**src/rtl/sram_arb_pkg.sv**
```systemverilog
// Shared constants and types for controllers that front a single-port OpenRAM macro.
package sram_arb_pkg;

  // Macro geometry: 512 words of 32 data bits plus one spare bit, byte masked.
  localparam int SRAM_ADDR_WIDTH = 9;
  localparam int SRAM_DATA_WIDTH = 33;
  localparam int SRAM_NUM_WMASKS = 4;

  // Edges from handshake to dout0 capture (pins registered, then macro sample).
  localparam int READ_LATENCY = 2;

  // Requester index width large enough for the maximum of four requesters.
  localparam int MAX_ID_WIDTH = 2;

  // One in-flight access slot: whether it returns data, and to whom.
  typedef struct packed {
    logic                    is_read;
    logic [MAX_ID_WIDTH-1:0] id;
  } inflight_t;

endpackage

```
**src/rtl/rr_arbiter.sv**
```systemverilog
// Round-robin arbiter: combinational one-hot grant starting at a registered
// pointer; the pointer moves past the winner on every grant and holds when idle.
module rr_arbiter #(
  parameter int NUM_REQ   = 2,
  parameter int IDX_WIDTH = 2
) (
  input  logic               clk,
  input  logic               rst_n,
  input  logic [NUM_REQ-1:0] valid,
  output logic [NUM_REQ-1:0] grant
);

  logic [IDX_WIDTH-1:0] ptr_q;
  logic [IDX_WIDTH-1:0] ptr_d;

  // Search requesters in order ptr, ptr+1, ... and grant the first valid one.
  always_comb begin : arb
    int cand;
    int win;
    grant = '0;
    win   = -1;
    cand  = 0;
    for (int i = 0; i < NUM_REQ; i++) begin
      cand = int'(ptr_q) + i;
      if (cand >= NUM_REQ) begin
        cand = cand - NUM_REQ;
      end else begin
        cand = cand;
      end
      for (int j = 0; j < NUM_REQ; j++) begin
        if ((win < 0) && (cand == j) && valid[j]) begin
          win      = j;
          grant[j] = 1'b1;
        end else begin
          win = win;
        end
      end
    end
    if (win < 0) begin
      ptr_d = ptr_q;
    end else if (win == NUM_REQ - 1) begin
      ptr_d = '0;
    end else begin
      ptr_d = IDX_WIDTH'(win + 1);
    end
  end

  // Pointer register, cleared by reset.
  always_ff @(posedge clk) begin
    if (!rst_n) begin
      ptr_q <= '0;
    end else begin
      ptr_q <= ptr_d;
    end
  end

endmodule

```
**src/rtl/sram_port_arbiter.sv**
```systemverilog
// Shares one 1RW SRAM macro port among NUM_REQ requesters with round-robin
// arbitration, registered macro pins and fixed-latency read return.
// Optional per-requester grant counters: define SRAM_ARB_STATS_EN.
module sram_port_arbiter
  import sram_arb_pkg::*;
#(
  parameter int NUM_REQ    = 2,
  parameter int ADDR_WIDTH = SRAM_ADDR_WIDTH,
  parameter int DATA_WIDTH = SRAM_DATA_WIDTH,
  parameter int NUM_WMASKS = SRAM_NUM_WMASKS,
  parameter int ID_WIDTH   = MAX_ID_WIDTH
) (
  input  logic                             clk0,
  input  logic                             rst0_n,
  input  logic [NUM_REQ-1:0]               req_valid,
  output logic [NUM_REQ-1:0]               req_ready,
  input  logic [NUM_REQ-1:0]               req_we,
  input  logic [NUM_REQ*ADDR_WIDTH-1:0]    req_addr,
  input  logic [NUM_REQ*DATA_WIDTH-1:0]    req_wdata,
  input  logic [NUM_REQ*NUM_WMASKS-1:0]    req_wmask,
  input  logic [NUM_REQ-1:0]               req_spare,
  output logic [NUM_REQ-1:0]               rsp_valid,
  output logic [DATA_WIDTH-1:0]            rsp_rdata,
  output logic                             sram_csb0,
  output logic                             sram_web0,
  output logic [NUM_WMASKS-1:0]            sram_wmask0,
  output logic                             sram_spare_wen0,
  output logic [ADDR_WIDTH-1:0]            sram_addr0,
  output logic [DATA_WIDTH-1:0]            sram_din0,
`ifdef SRAM_ARB_STATS_EN
  input  logic                             stats_clr,
  output logic [NUM_REQ*16-1:0]            grant_count,
`endif
  input  logic [DATA_WIDTH-1:0]            sram_dout0
);

  logic [NUM_REQ-1:0]    valid_s;
  logic [NUM_REQ-1:0]    grant_s;
  logic                  csb_q, csb_d, web_q, web_d, spare_q, spare_d;
  logic [NUM_WMASKS-1:0] wmask_q, wmask_d;
  logic [ADDR_WIDTH-1:0] addr_q, addr_d;
  logic [DATA_WIDTH-1:0] din_q, din_d, rdata_q, rdata_d;
  logic [NUM_REQ-1:0]    rsp_valid_q, rsp_valid_d;
  inflight_t             pipe_q [READ_LATENCY];
  inflight_t             pipe_d [READ_LATENCY];

  // Nobody is granted while reset is held.
  assign valid_s   = req_valid & {NUM_REQ{rst0_n}};
  assign req_ready = grant_s;

  rr_arbiter #(
    .NUM_REQ   (NUM_REQ),
    .IDX_WIDTH (ID_WIDTH)
  ) u_rr (
    .clk   (clk0),
    .rst_n (rst0_n),
    .valid (valid_s),
    .grant (grant_s)
  );

  // Select the winner's fields into the pin registers; idle cycles deselect
  // the macro and leave the other pins untouched; track the access in flight.
  always_comb begin
    csb_d       = 1'b1;
    web_d       = 1'b1;
    wmask_d     = wmask_q;
    spare_d     = spare_q;
    addr_d      = addr_q;
    din_d       = din_q;
    pipe_d[0]   = '0;
    for (int i = 0; i < NUM_REQ; i++) begin
      if (grant_s[i]) begin
        csb_d     = 1'b0;
        web_d     = ~req_we[i];
        addr_d    = req_addr[i*ADDR_WIDTH +: ADDR_WIDTH];
        din_d     = req_wdata[i*DATA_WIDTH +: DATA_WIDTH];
        wmask_d   = req_we[i] ? req_wmask[i*NUM_WMASKS +: NUM_WMASKS] : '0;
        spare_d   = req_we[i] ? req_spare[i] : 1'b0;
        pipe_d[0] = '{is_read: ~req_we[i], id: MAX_ID_WIDTH'(i)};
      end else begin
        pipe_d[0] = pipe_d[0];
      end
    end
    for (int k = 1; k < READ_LATENCY; k++) begin
      pipe_d[k] = pipe_q[k-1];
    end
  end

  // Oldest in-flight slot: a read there has dout0 valid now; pulse its owner.
  always_comb begin
    rsp_valid_d = '0;
    rdata_d     = rdata_q;
    for (int i = 0; i < NUM_REQ; i++) begin
      rsp_valid_d[i] = pipe_q[READ_LATENCY-1].is_read &&
                       (pipe_q[READ_LATENCY-1].id == MAX_ID_WIDTH'(i));
    end
    if (pipe_q[READ_LATENCY-1].is_read) begin
      rdata_d = sram_dout0;
    end else begin
      rdata_d = rdata_q;
    end
  end

  // Pin, pipeline and response registers; reset drops every in-flight read.
  always_ff @(posedge clk0) begin
    if (!rst0_n) begin
      csb_q       <= 1'b1;
      web_q       <= 1'b1;
      wmask_q     <= '0;
      spare_q     <= 1'b0;
      addr_q      <= '0;
      din_q       <= '0;
      rsp_valid_q <= '0;
      rdata_q     <= '0;
      for (int k = 0; k < READ_LATENCY; k++) begin
        pipe_q[k] <= '0;
      end
    end else begin
      csb_q       <= csb_d;
      web_q       <= web_d;
      wmask_q     <= wmask_d;
      spare_q     <= spare_d;
      addr_q      <= addr_d;
      din_q       <= din_d;
      rsp_valid_q <= rsp_valid_d;
      rdata_q     <= rdata_d;
      for (int k = 0; k < READ_LATENCY; k++) begin
        pipe_q[k] <= pipe_d[k];
      end
    end
  end

  assign sram_csb0       = csb_q;
  assign sram_web0       = web_q;
  assign sram_wmask0     = wmask_q;
  assign sram_spare_wen0 = spare_q;
  assign sram_addr0      = addr_q;
  assign sram_din0       = din_q;
  assign rsp_valid       = rsp_valid_q;
  assign rsp_rdata       = rdata_q;

`ifdef SRAM_ARB_STATS_EN
  logic [15:0] cnt_q [NUM_REQ];
  logic [15:0] cnt_d [NUM_REQ];

  // Saturating handshake counters; clear wins over a same-cycle grant.
  always_comb begin
    grant_count = '0;
    for (int i = 0; i < NUM_REQ; i++) begin
      if (stats_clr) begin
        cnt_d[i] = 16'h0000;
      end else if (grant_s[i] && (cnt_q[i] != 16'hFFFF)) begin
        cnt_d[i] = cnt_q[i] + 16'h0001;
      end else begin
        cnt_d[i] = cnt_q[i];
      end
      grant_count[i*16 +: 16] = cnt_q[i];
    end
  end

  // Counter registers.
  always_ff @(posedge clk0) begin
    for (int i = 0; i < NUM_REQ; i++) begin
      if (!rst0_n) begin
        cnt_q[i] <= 16'h0000;
      end else begin
        cnt_q[i] <= cnt_d[i];
      end
    end
  end
`endif

endmodule
```
**config.mk**
```make
export PLATFORM = ihp-sg13g2
export DESIGN_NAME = sram_port_arbiter
export DESIGN_NICKNAME = d
export VERILOG_FILES = /design/src/rtl/sram_arb_pkg.sv /design/src/rtl/rr_arbiter.sv /design/src/rtl/sram_port_arbiter.sv
export SDC_FILE = /design/constraint.sdc
export NUM_CORES = 1
export LEC_CHECK = 0
export ABC_CLOCK_PERIOD_IN_PS = 1270
export BUFFER_PORTS_ARGS = -buffer_cell sg13g2_buf_2
export CAP_MARGIN = 20
export CORE_MARGIN = 18
export CORE_UTILIZATION = 35
export CTS_CLUSTER_DIAMETER = 50
export CTS_CLUSTER_SIZE = 4
export DETAILED_ROUTE_END_ITERATION = 8
export PLACE_DENSITY_LB_ADDON = 0.25
export SLEW_MARGIN = 20
export SYNTH_ARGS = -nofsm -noshare
export SYNTH_HDL_FRONTEND = slang
export SYNTH_SLANG_ARGS = --single-unit
```
**constraint.sdc**
```tcl
create_clock -name clk0 -period 1.27 [get_ports clk0]
set_input_delay 0.1905 -clock clk0 [delete_from_list [all_inputs] [get_ports clk0]]
set_output_delay 0.1905 -clock clk0 [all_outputs]
set_load 0.01 [all_outputs]
```
* Word level (Yosys, flattened, before mapping)
Memory sizes are Yosys's and may differ from the RTL's. Index checks and enable logic that the tools add are counted.
Word-level totals: bits of input ports 133, output and inout bits 86, memories kept 1, bits in registers 86, RAM bits 6
Memories:
- pipe_q | depth 2, width 3, rd ports 2, clocked after memory_dff 0, wr ports 2, line sram_port_arbiter.sv:44 | inflight_t pipe_q [READ_LATENCY];
Cells by class: mux-type cells 33, reduce and logical (&&, ||, !) cells 13, bitwise operators 5, add/subtract/negate cells 4, $lt $le $gt $ge 6, equality and inequality tests 4
Operators with widths (number):
- 32-bit 2-to-1 mux | 6
- 32-bit by 1-bit less-than comparator with 1-bit output, second input constant | 4
- 32-bit by 2-bit equality test with 1-bit output, second input constant | 3
- 33-bit 2-to-1 mux | 2
- 32-bit zero test | 2
- 32-bit by 3-bit greater-or-equal comparator with 1-bit output, second input constant | 1
- 32-bit by 3-bit subtractor with 32-bit output, second input constant | 1
- 9-bit 2-to-1 mux | 2
- 4-bit 2-to-1 mux | 4
- 1-bit 2-to-1 mux | 14
- 3-bit 2-to-1 mux | 4
- 1-bit logical AND | 9
- 2-bit by 1-bit adder with 3-bit output, second input constant | 1
- 2-bit by 2-bit subtractor with 3-bit output, second input constant | 1
- 2-bit adder, second input constant | 1
- 2-bit bitwise AND | 1
- 2-bit by 1-bit equality test with 1-bit output, second input constant | 1
- 2-bit greater-or-equal comparator, second input constant | 1
- 2-bit zero test | 1
- 2-bit 2-to-1 mux | 1
- 1-bit inverter | 2
- 1-bit bitwise OR | 2
- 2-bit nonzero test | 1

* Longest topological paths before layout
Gate-level depths: netlist (run 1).
depth in word-level cells 19, mapped depth 8, gate-level depth less buffers 5

* Cells and area by module
A second synthesis (run 1) with hierarchy kept.
Second synthesis, totals: cell total of the unflattened synthesis 443, area, all modules 7698.4 sq um
Modules (own cells, without submodules):
- sram_port_arbiter | cells an instance 434, times used 1, sequential area each 4311.0 sq um, area an instance 7585.9 sq um
- rr_arbiter | cells an instance 9, times used 1, sequential area each 49.0 sq um, area an instance 112.5 sq um

* Worst setup path after synthesis (run 1)
Ideal clock, no wire load.
kind input -> output, from input rst0_n, to output req_ready[1], path buffers 4, arrival time 0.776 ns, slack 0.303 ns, required time 1.080 ns, cell stages on the path 7, cell sequence buf_8 -> and2_1 -> buf_8 -> nand2_2 -> inv_4 -> buf_8 -> buf_1
Between the ends: cells in the longest elaborated chain, start to end 15, elaborated cells between the ends (all ways) 16, classes of those cells 3 x order compare; 5 x mux; 1 x bitwise; 7 x reduce/logical
Ends and longest elaborated chain:
- start: declaration | line sram_port_arbiter.sv:14 | input logic rst0_n,
- 2-bit bitwise AND * | line sram_port_arbiter.sv:48 | assign valid_s = req_valid & {NUM_REQ{rst0_n}};
- 1-bit logical AND | line rr_arbiter.sv:31 | if ((win < 0) && (cand == j) && valid[j]) begin
- 32-bit 2-to-1 mux | line rr_arbiter.sv:31
- 32-bit by 1-bit less-than comparator with 1-bit output | line rr_arbiter.sv:31
- 1-bit logical AND (2 in a row) | line rr_arbiter.sv:31
- 32-bit 2-to-1 mux | line rr_arbiter.sv:31
- 32-bit by 1-bit less-than comparator with 1-bit output | line rr_arbiter.sv:31
- 1-bit logical AND (2 in a row) | line rr_arbiter.sv:31
- 32-bit 2-to-1 mux | line rr_arbiter.sv:31
- 32-bit by 1-bit less-than comparator with 1-bit output | line rr_arbiter.sv:31
- 1-bit logical AND (2 in a row) | line rr_arbiter.sv:31
- 1-bit 2-to-1 mux * | line rr_arbiter.sv:31
- end: declaration | line sram_port_arbiter.sv:16 | output logic [NUM_REQ-1:0] req_ready,
Every way passes the cells marked *; elsewhere a longest branch is shown, timed or not.

* Worst setup path in the final report (run 1)
from register u_rr.ptr_q[0], to output req_ready[1]
Between the ends: cells in the longest elaborated chain, start to end 17, elaborated cells between the ends (all ways) 26, classes of those cells 3 x add/sub; 5 x order compare; 2 x eq/ne; 7 x mux; 9 x reduce/logical
Ends and longest elaborated chain:
- start: declaration | line rr_arbiter.sv:13 | logic [IDX_WIDTH-1:0] ptr_q;
- start signal: assignment | line rr_arbiter.sv:53 | ptr_q <= ptr_d;
- 2-bit by 2-bit subtractor with 3-bit output / 2-bit greater-or-equal comparator (equally long branches) | line rr_arbiter.sv:26, rr_arbiter.sv:25
- 32-bit 2-to-1 mux | line rr_arbiter.sv:25 | if (cand >= NUM_REQ) begin
- 32-bit zero test | line rr_arbiter.sv:31
- 1-bit logical AND | line rr_arbiter.sv:31
- 32-bit 2-to-1 mux | line rr_arbiter.sv:31
- 32-bit by 1-bit less-than comparator with 1-bit output | line rr_arbiter.sv:31
- 1-bit logical AND (2 in a row) | line rr_arbiter.sv:31
- 32-bit 2-to-1 mux | line rr_arbiter.sv:31
- 32-bit by 1-bit less-than comparator with 1-bit output | line rr_arbiter.sv:31
- 1-bit logical AND (2 in a row) | line rr_arbiter.sv:31
- 32-bit 2-to-1 mux | line rr_arbiter.sv:31
- 32-bit by 1-bit less-than comparator with 1-bit output | line rr_arbiter.sv:31
- 1-bit logical AND (2 in a row) | line rr_arbiter.sv:31
- 1-bit 2-to-1 mux * | line rr_arbiter.sv:31
Marked as above.

==> results of run 1 <==
## cell usage after synthesis, drive strengths merged
cell | instances | area [µm²]
or2 | 1 | 9.072
inv | 6 | 39.92
a21oi | 87 | 789.3
nand2b | 1 | 9.072
tiehi | 1 | 7.258
and3 | 7 | 88.91
nand3 | 12 | 108.9
nor3 | 1 | 9.072
nor2 | 1 | 7.258
nand2 | 67 | 489.9
nor2b | 1 | 9.072
nand3b | 36 | 457.2
o21ai | 84 | 762.0
and2 | 5 | 45.36
dfrbpq | 89 | 4360
a22oi | 1 | 10.85
buf | 41 | 424.6
## kinds of logic after synthesis
group                  count (synthesis)  share of synthesized area, %
AO/OA/AOI/OAI                        172                         20.48
buffers and inverters                 47                         6.089
flip-flops                            89                         57.16
other                                  1                       0.09515
AND/OR/NAND/NOR                      132                         16.18
## sequential cells by signal, summed over array words and instances (netlist names)
| name | flops |
|---|---|
| sram_din0 | 33 |
| sram_addr0 | 9 |
| rsp_rdata | 33 |
| sram_web0 | 1 |
| sram_spare_wen0 | 1 |
| sram_csb0 | 1 |
| sram_wmask0 | 4 |
| pipe_q | 4 |
| rsp_valid | 2 |
| u_rr.ptr_q | 1 |
## power groups by stage
| stage | combinational (mW) | sequential (mW) | clock, mW |
|---|---|---|---|
| global route | 0.741 | 4.04 | 2.93 |
| global placement | 0.655 | 4.06 | 0 |
| finish | 0.668 | 4.03 | 2.76 |
| CTS | 0.670 | 4.03 | 2.82 |
| floorplan | 0.291 | 4.08 | 0 |
| detailed placement | 0.666 | 4.06 | 0 |
## through the flow
| stage | utilization (%) | power (mW) |
|---|---|---|
| after floorplan | - | 4.372 |
| after global placement | 48.71 | 4.714 |
| after detailed placement | 48.71 | 4.729 |
| after CTS | 52.43 | 7.523 |
| after global routing | 52.46 | 7.716 |
| final | 52.46 | 7.462 |
## cell type report
type                       instances  area (µm²)  area share [%]
inverter                           6       39.92          0.3595
tie                               89       645.9           5.817
multi-input combinational        304        2801           25.23
clock inverter                     7       38.10          0.3431
timing repair buffer             283        2469           22.24
sequential                        89        4360           39.26
clock buffer                      17       749.3           6.748
## routing by layer
metal	track usage, %	vias to the layer above	wire length, µm
Metal4	0.09322	2	202
Metal2	18.22	1845	10040
Metal3	13.63	43	9735
Metal1	-	2222	-
Metal5	0	-	6
## worst max-delay path by stage
stage / end / slack, ps / depth (start not counted) / start
after floorplan: req_ready[1] / 300 / 7 / rst0_n
after global placement: sram_addr0[7]$_SDFFE_PN0P_ / 120 / 7 / req_valid[0]
after detailed placement: sram_addr0[2]$_SDFFE_PN0P_ / 70 / 7 / req_valid[0]
after CTS: req_ready[1] / 40 / 5 / u_rr.ptr_q[0]$_SDFFE_PN0N_
after global routing: req_ready[1] / 10 / 5 / u_rr.ptr_q[0]$_SDFFE_PN0N_
final: req_ready[1] / 100 / 5 / u_rr.ptr_q[0]$_SDFFE_PN0N_
## tightest hold or removal path: stages
cell and delay [ps]:
buf_2 60, nand2_1 30, a21oi_1 50
## timing repair
item | 4_1_cts | 5_1_grt
gates resized for setup | 1 | 1
gates cloned | 0 | 0
setup endpoints to repair | 1 | 1
==> qor.yml, run 1 <==
sta:
  rsz0062_at_grt: "no"
  fin_ws_ps: 98.63
  drv_fanout: 1
  tns_ps: 0
  fmax_mhz: 853.7
  hold_viol: 0
  fin_skew_ps: 2.920
  timing.hold.ws_ps: 70.26
  fin_crit_ps: 1171
  setup_viol: 0
  period_share_pct: 92.23
  tightest_slew_ps: 276.6
  slew_headroom_pct: 88.97
  maxSlewViolCount: 0
synth:
  synthesis.area_um2: 7628
  synth_cell_types: 23
  ys_ff_latch: 89
  syn_inst: 441
  synth.avg_cell_area_um2: 17.30
  synth_seq_area_share_pct: 57.16
  ys.warnings.count: 1
setup_path:
  r2r-end: "sram_addr0[4]$_SDFFE_PN0P_"
  reg2reg_slack_ps: 170
  crit_chain: "nand2b_2 > nand2_2 > inv_4 > buf_2 > buf_2"
  r2r_start: "u_rr.ptr_q[0]$_SDFFE_PN0N_"
  critical_path.top_delay_family: "buffers and inverters"
  cp-start-kind: "flip-flop"
  crit_path_end_kind: "primary output"
  path_buf_inv: 3
  arrival_ps: 980
  max_stage_delay_ps: 190
  r2r_cells: 6
  crit_slowest_cell: "dfrbpq_1"
  cp_common_cell: "buf_2"
  required_ps: 1080
  critical_path_class: "reg -> out"
  path_max_fanout: 8
power_and_ir_drop:
  seqPwrFrac_pct: 54.0
  leakagePower_nw: 692.9
  swShare_pct: 17.15
  p_int_mw: 6.182
  switchingPower_mw: 1.279
  power_frac_comb_pct: 8.9
  power.density_nw_per_um2: 672.0
  irDropWorstVdd_mv: 9.201
  clkPwrFrac_pct: 37.0
placement:
  port_buffers: 218
  dp_hpwl_mm: 16.70
  pre_cts_ws_ps: 73.48
  place_area_um2: 10310
  place.gp.congestion: 0.5983
  dpl.cell_count: 771
route:
  drcViolationCount: 0
  drtPass1Iterations: 4
  totalWireLength_mm: 19.99
  num_vias: 4112
  ant_nets: 0
  first_iter_violations: 177
  vias_per_cell: 5.172
  routedWlPerCell_um: 25.14
floorplan:
  ios: 219
  initial_core_util_pct: 36.04
  fp.coreArea_um2: 21170
  tap_cells: 0
  die_w_um: 183.6
  row_count: 38
  dieArea_um2: 33720
  die_height_um: 183.6
min_path:
  min_path_type: "in -> reg"
  hold_start: "sram_dout0[4]"
  whs_endpoint: "rsp_rdata[4]$_SDFFE_PN0P_"
  min_delay_path_depth: 3
final_layout:
  fill_cells: 1241
  num-nets-final: 923
  layout.cells.most_common: "buf_2"
  fin_cells: 795
  syn_to_final_growth_pct: 45.58
  finish.instance_area_um2: 11100
  drive_above_1_share_pct: 31.07
  antenna_cells: 0
  mostFrequentLayoutCells: "225 x buf_2, 89 x dfrbpq_1, 89 x tiehi, 87 x a21oi_1, 84 x o21ai_1"
clock_network:
  cts_setup_buffers: 0
  numCtsBuffers: 17
  cts_max_level: 4
  clk_pin_slew_worst_paths_ps: 30
  clockBufferDepth: 2
  clkLatencyLatePin_ps: 300
  holdBufCountCts: 0
  clkSinkCount: 89
  cts_tree: "built"
  cts-root-buf: "buf_8"
status:
  violations: "fanout limit"
  status: "finished with violations"
global_routing:
  grt_max_degree: 17
  grt_overflow_total: 0
  antenna_found_initial: 0
  track_usage_pct: 7.868
  grt_pass1_vias: 4409
  grt_pass1_wl_mm: 29.66
job:
  drv_cap: 0
Note: power is estimated with default switching activity, not from simulation.
==> run 2: changes to the inputs <==
Settings changed: ABC_CLOCK_PERIOD_IN_PS 1270 to 1100.
Clock period 1.27 ns to 1.1 ns, I/O delays scaled along.
==> run 2 against run 1 <==
- the run still ends with fanout limit unresolved
- sequential power up 15%
- via count shrank 0.27%
- routed wire length about the same
- setup slack got worse by 32 ps
- first-iteration DRC count up 1.7%
- largest cell class unchanged
==> qor.yml, run 2 (synthesized netlist as in run 1, its figures left out) <==
status:
  status: "finished with violations"
  violations: "fanout limit"
route:
  vias_per_cell: 5.094
  drcViolationCount: 0
  ant_nets: 0
  first_iter_violations: 180
  drtPass1Iterations: 4
  num_vias: 4101
  routedWlPerCell_um: 24.81
  totalWireLength_mm: 19.98
setup_path:
  critical_path.top_delay_family: "buffers and inverters"
  path_buf_inv: 3
  required_ps: 940
  path_max_fanout: 7
  crit_start: "u_rr.ptr_q[0]$_SDFFE_PN0N_"
  crit_slowest_cell: "dfrbpq_2"
  r2r_start: "u_rr.ptr_q[0]$_SDFFE_PN0N_"
  cp-start-kind: "flip-flop"
  crit_chain: "nand2b_2 > nand2_2 > inv_4 > buf_8 > buf_2"
  arrival_ps: 870
  crit_path_end_kind: "primary output"
  max_stage_delay_ps: 190
  critical_path_class: "reg -> out"
job:
  drv_cap: 0
floorplan:
  die_w_um: 183.6
  row_count: 38
  tap_cells: 0
  fp.coreArea_um2: 21170
  dieArea_um2: 33720
  ios: 219
  initial_core_util_pct: 36.04
  die_height_um: 183.6
min_path:
  hold_start: "sram_dout0[10]"
  min_path_type: "in -> reg"
power_and_ir_drop:
  swShare_pct: 17.23
  irDropWorstVdd_mv: 14.29
  seqPwrFrac_pct: 53.7
  power.density_nw_per_um2: 764.8
  switchingPower_mw: 1.493
  p_int_mw: 7.171
  power_frac_comb_pct: 9.3
  finalPower_mw: 8.664
  clkPwrFrac_pct: 37.0
  leakagePower_nw: 689.3
global_routing:
  grt_pass1_vias: 4423
  track_usage_pct: 7.850
  grt_overflow_total: 0
  antenna_found_initial: 0
  grt_max_degree: 17
  grt_pass1_wl_mm: 29.84
sta:
  maxSlewViolCount: 0
  rsz0062_at_grt: "no"
  drv_fanout: 1
  timing.hold.ws_ps: 41.94
  setup_viol: 0
  slew_headroom_pct: 88.92
  fmax_mhz: 967.7
  fin_skew_ps: 10.44
  period_share_pct: 93.94
  fin_crit_ps: 1033
  tns_ps: 0
  tightest_slew_ps: 277.8
  hold_viol: 0
placement:
  port_buffers: 218
  place.gp.congestion: 0.5967
  dp_hpwl_mm: 16.74
clock_network:
  cts_max_level: 4
  clk_pin_slew_worst_paths_ps: 30
  cts-root-buf: "buf_8"
  clockBufferDepth: 2
  clkSinkCount: 89
  clkLatencyLatePin_ps: 300
  cts_tree: "built"
  numCtsBuffers: 17
final_layout:
  mostFrequentLayoutCells: "229 x buf_2, 89 x tiehi, 88 x dfrbpq_1, 87 x a21oi_1, 84 x o21ai_1"
  syn_to_final_growth_pct: 48.53
  drive_above_1_share_pct: 32.67
  num-nets-final: 933
  layout.cells.most_common: "buf_2"
  antenna_cells: 0
## run 2: cell count changes in the layout (fill, tap and decap cells not counted), sizes merged
| cell | delta |
|---|---|
| buf | +10 |
## run 2: metal layers
metal	global-route usage, %	wire length, µm
Metal2	18.40	10150
Metal4	0	287
Metal5	0	0
Metal3	13.49	9537
## run 2: worst reg2reg max path, stage delays in order, from the launching register on
cell,delay [ps]
dfrbpq_2,190
nand2b_2,100
nand2_2,70
inv_4,60
buf_8,80
buf_4,100
buf_4,120
o21ai_1,80
a21oi_1,80
## run 2: worst paths after layout
| check | endpoint | cells past startpoint | slack [ps] |
|---|---|---|---|
| max | req_ready[1] | 5 | 70 |
| min | rsp_rdata[10]$_SDFFE_PN0P_ | 3 | 40 |
| max reg2reg | sram_din0[10]$_SDFFE_PN0P_ | 8 | 90 |
| min reg2reg | rsp_valid[0]$_SDFF_PN0_ | 1 | 250 |
## run 2: final cells by class
type | count | area [µm²]
Clock buffer | 17 | 749.3
Clock inverter | 7 | 38.10
Fill cell | 1193 | 9838
Inverter | 6 | 39.92
Multi-Input combinational cell | 304 | 2801
Sequential cell | 89 | 4362
Tie cell | 89 | 645.9
Timing Repair Buffer | 293 | 2693
## run 2: stage by stage
step,setup slack (ps),util [%],instance area [µm²],cells
after floorplan,173.2,-,8266,529
after global placement,51.21,49.38,10450,776
after detailed placement,2.837,49.38,10450,776
after CTS,12.45,53.24,11270,801
after global routing,1.704,53.52,11330,805
final,66.61,53.52,11330,805
## run 2: power by group through the flow
stage               Sequential (mW)  Clock, mW  Combinational [mW]
global placement               4.69          0               0.783
detailed placement             4.69          0               0.794
CTS                            4.66       3.27               0.803
finish                         4.65       3.20               0.808
floorplan                      4.71          0               0.336
global route                   4.67       3.40               0.899
## run 2: timing repair
action,CTS,global route
hold buffers,0,0
resized for setup,6,4
endpoints found under the setup margin,1,35
setup buffers,1,4
==> run 3: changes to the inputs <==
Settings changed: MAX_ROUTING_LAYER set to Metal4.
==> run 3 against run 2 <==
- the flow still finishes with violations (fanout limit)
- hold slack got worse by 0.80 ps
- critical endpoint unchanged
- count of clock-buffer cells in the layout unchanged
- critical path type unchanged
- flip-flop and latch count unchanged
- combinational power about the same
- power about the same
- routed wire length decreased by 0.10%
- largest cell class unchanged
==> qor.yml, run 3 (synthesized netlist as in run 1, its figures left out) <==
status:
  status: "finished with violations"
  violations: "fanout limit"
min_path:
  min_path_type: "in -> reg"
floorplan:
  die_w_um: 183.6
  fp.coreArea_um2: 21170
  initial_core_util_pct: 36.04
  die_height_um: 183.6
  row_count: 38
  ios: 219
  dieArea_um2: 33720
  tap_cells: 0
route:
  first_iter_violations: 169
  vias_per_cell: 5.091
  drcViolationCount: 0
  ant_nets: 0
  num_vias: 4098
  drtPass1Iterations: 4
  routedWlPerCell_um: 24.79
  totalWireLength_mm: 19.96
power_and_ir_drop:
  switchingPower_mw: 1.491
  finalPower_mw: 8.660
  leakagePower_nw: 689.8
  seqPwrFrac_pct: 53.7
  p_int_mw: 7.168
  swShare_pct: 17.22
  power_frac_comb_pct: 9.3
  irDropWorstVdd_mv: 14.42
  clkPwrFrac_pct: 36.9
  power.density_nw_per_um2: 765.5
global_routing:
  grt_pass1_vias: 4478
  grt_overflow_total: 0
  antenna_found_initial: 0
  grt_max_degree: 17
  track_usage_pct: 10.87
  grt_pass1_wl_mm: 29.84
clock_network:
  clockBufferDepth: 2
  cts_max_level: 4
  clkSinkCount: 89
  clkLatencyLatePin_ps: 300
  cts_tree: "built"
  holdBufCountCts: 0
  cts-root-buf: "buf_8"
  clk_pin_slew_worst_paths_ps: 30
  numCtsBuffers: 17
sta:
  hold_viol: 0
  period_share_pct: 93.66
  fin_skew_ps: 9.965
  setup_viol: 0
  slew_headroom_pct: 89.05
  tightest_slew_ps: 274.6
  fin_crit_ps: 1030
  tns_ps: 0
  drv_fanout: 1
  maxSlewViolCount: 0
  rsz0062_at_grt: "no"
  fmax_mhz: 970.6
final_layout:
  layout.cells.most_common: "buf_2"
  syn_to_final_growth_pct: 48.31
  drive_above_1_share_pct: 32.55
  antenna_cells: 0
  mostFrequentLayoutCells: "229 x buf_2, 89 x tiehi, 88 x dfrbpq_1, 87 x a21oi_1, 84 x o21ai_1"
  num-nets-final: 933
job:
  drv_cap: 0
setup_path:
  required_ps: 940
  path_max_fanout: 6
  crit_path_end_kind: "primary output"
  reg2reg_slack_ps: 90
  critical_path_class: "reg -> out"
  cp-start-kind: "flip-flop"
  arrival_ps: 870
placement:
  dp_hpwl_mm: 16.74
  port_buffers: 218
  place.gp.congestion: 0.7507
-- run 3: final timing paths --
check,endpoint,startpoint,cells past startpoint
setup / recovery,req_ready[1],u_rr.ptr_q[0]$_SDFFE_PN0N_,5
setup reg to reg,sram_din0[24]$_SDFFE_PN0P_,u_rr.ptr_q[0]$_SDFFE_PN0N_,7
hold / removal,rsp_rdata[10]$_SDFFE_PN0P_,sram_dout0[10],3
hold reg to reg,rsp_valid[0]$_SDFF_PN0_,pipe_q[0][3]$_SDFF_PN0_,1
-- run 3: final cells by class --
type                       count  area [µm²]
fill                        1195        9854
sequential                    89        4362
multi-input combinational    304        2801
timing repair buffer         293        2676
clock buffer                  17       749.3
tie                           89       645.9
inverter                       6       39.92
clock inverter                 7       38.10
-- run 3: per-layer routing --
layer	vias up	GRT usage [%]	wire, µm	share of wire [%]
Metal5	-	-	0	0
Metal4	0	0	204	1.0
Metal3	41	13.51	9555	48
Metal2	1817	18.35	10200	51
Metal1	2240	-	-	-
-- run 3: worst max-delay path: stages (launching register included) --
cell and delay, ps:
dfrbpq_2 190, nand2b_2 100, nand2_2 70, inv_4 60, buf_8 80, buf_2 70
-- run 3: through the flow --
| stage | hold slack (ps) | cells | worst slack [ps] | utilization, % | cell area [µm²] |
|---|---|---|---|---|---|
| after global routing | 7.206 | 805 | 11.54 | 53.45 | 11310 |
| after global placement | 242.2 | 776 | 51.21 | 49.38 | 10450 |
| after floorplan | 228.1 | 529 | 173.2 | - | 8266 |
| after CTS | 22.30 | 801 | 12.45 | 53.24 | 11270 |
| final | 41.15 | 805 | 69.73 | 53.45 | 11310 |
| after detailed placement | 236.9 | 776 | 2.837 | 49.38 | 10450 |
-- run 3: timing repair --
item	in CTS	in global routing
pin swaps	0	0
endpoints found under the setup margin	1	36
gates resized for setup	6	4
setup buffers	1	4
hold endpoints to repair	0	0
-- run 3: power groups by stage --
stage / sequential [mW] / clock, mW / combinational (mW)
finish: 4.65 / 3.20 / 0.807
global placement: 4.69 / 0 / 0.783
CTS: 4.66 / 3.27 / 0.803
detailed placement: 4.69 / 0 / 0.794
floorplan: 4.71 / 0 / 0.336
global route: 4.67 / 3.40 / 0.896
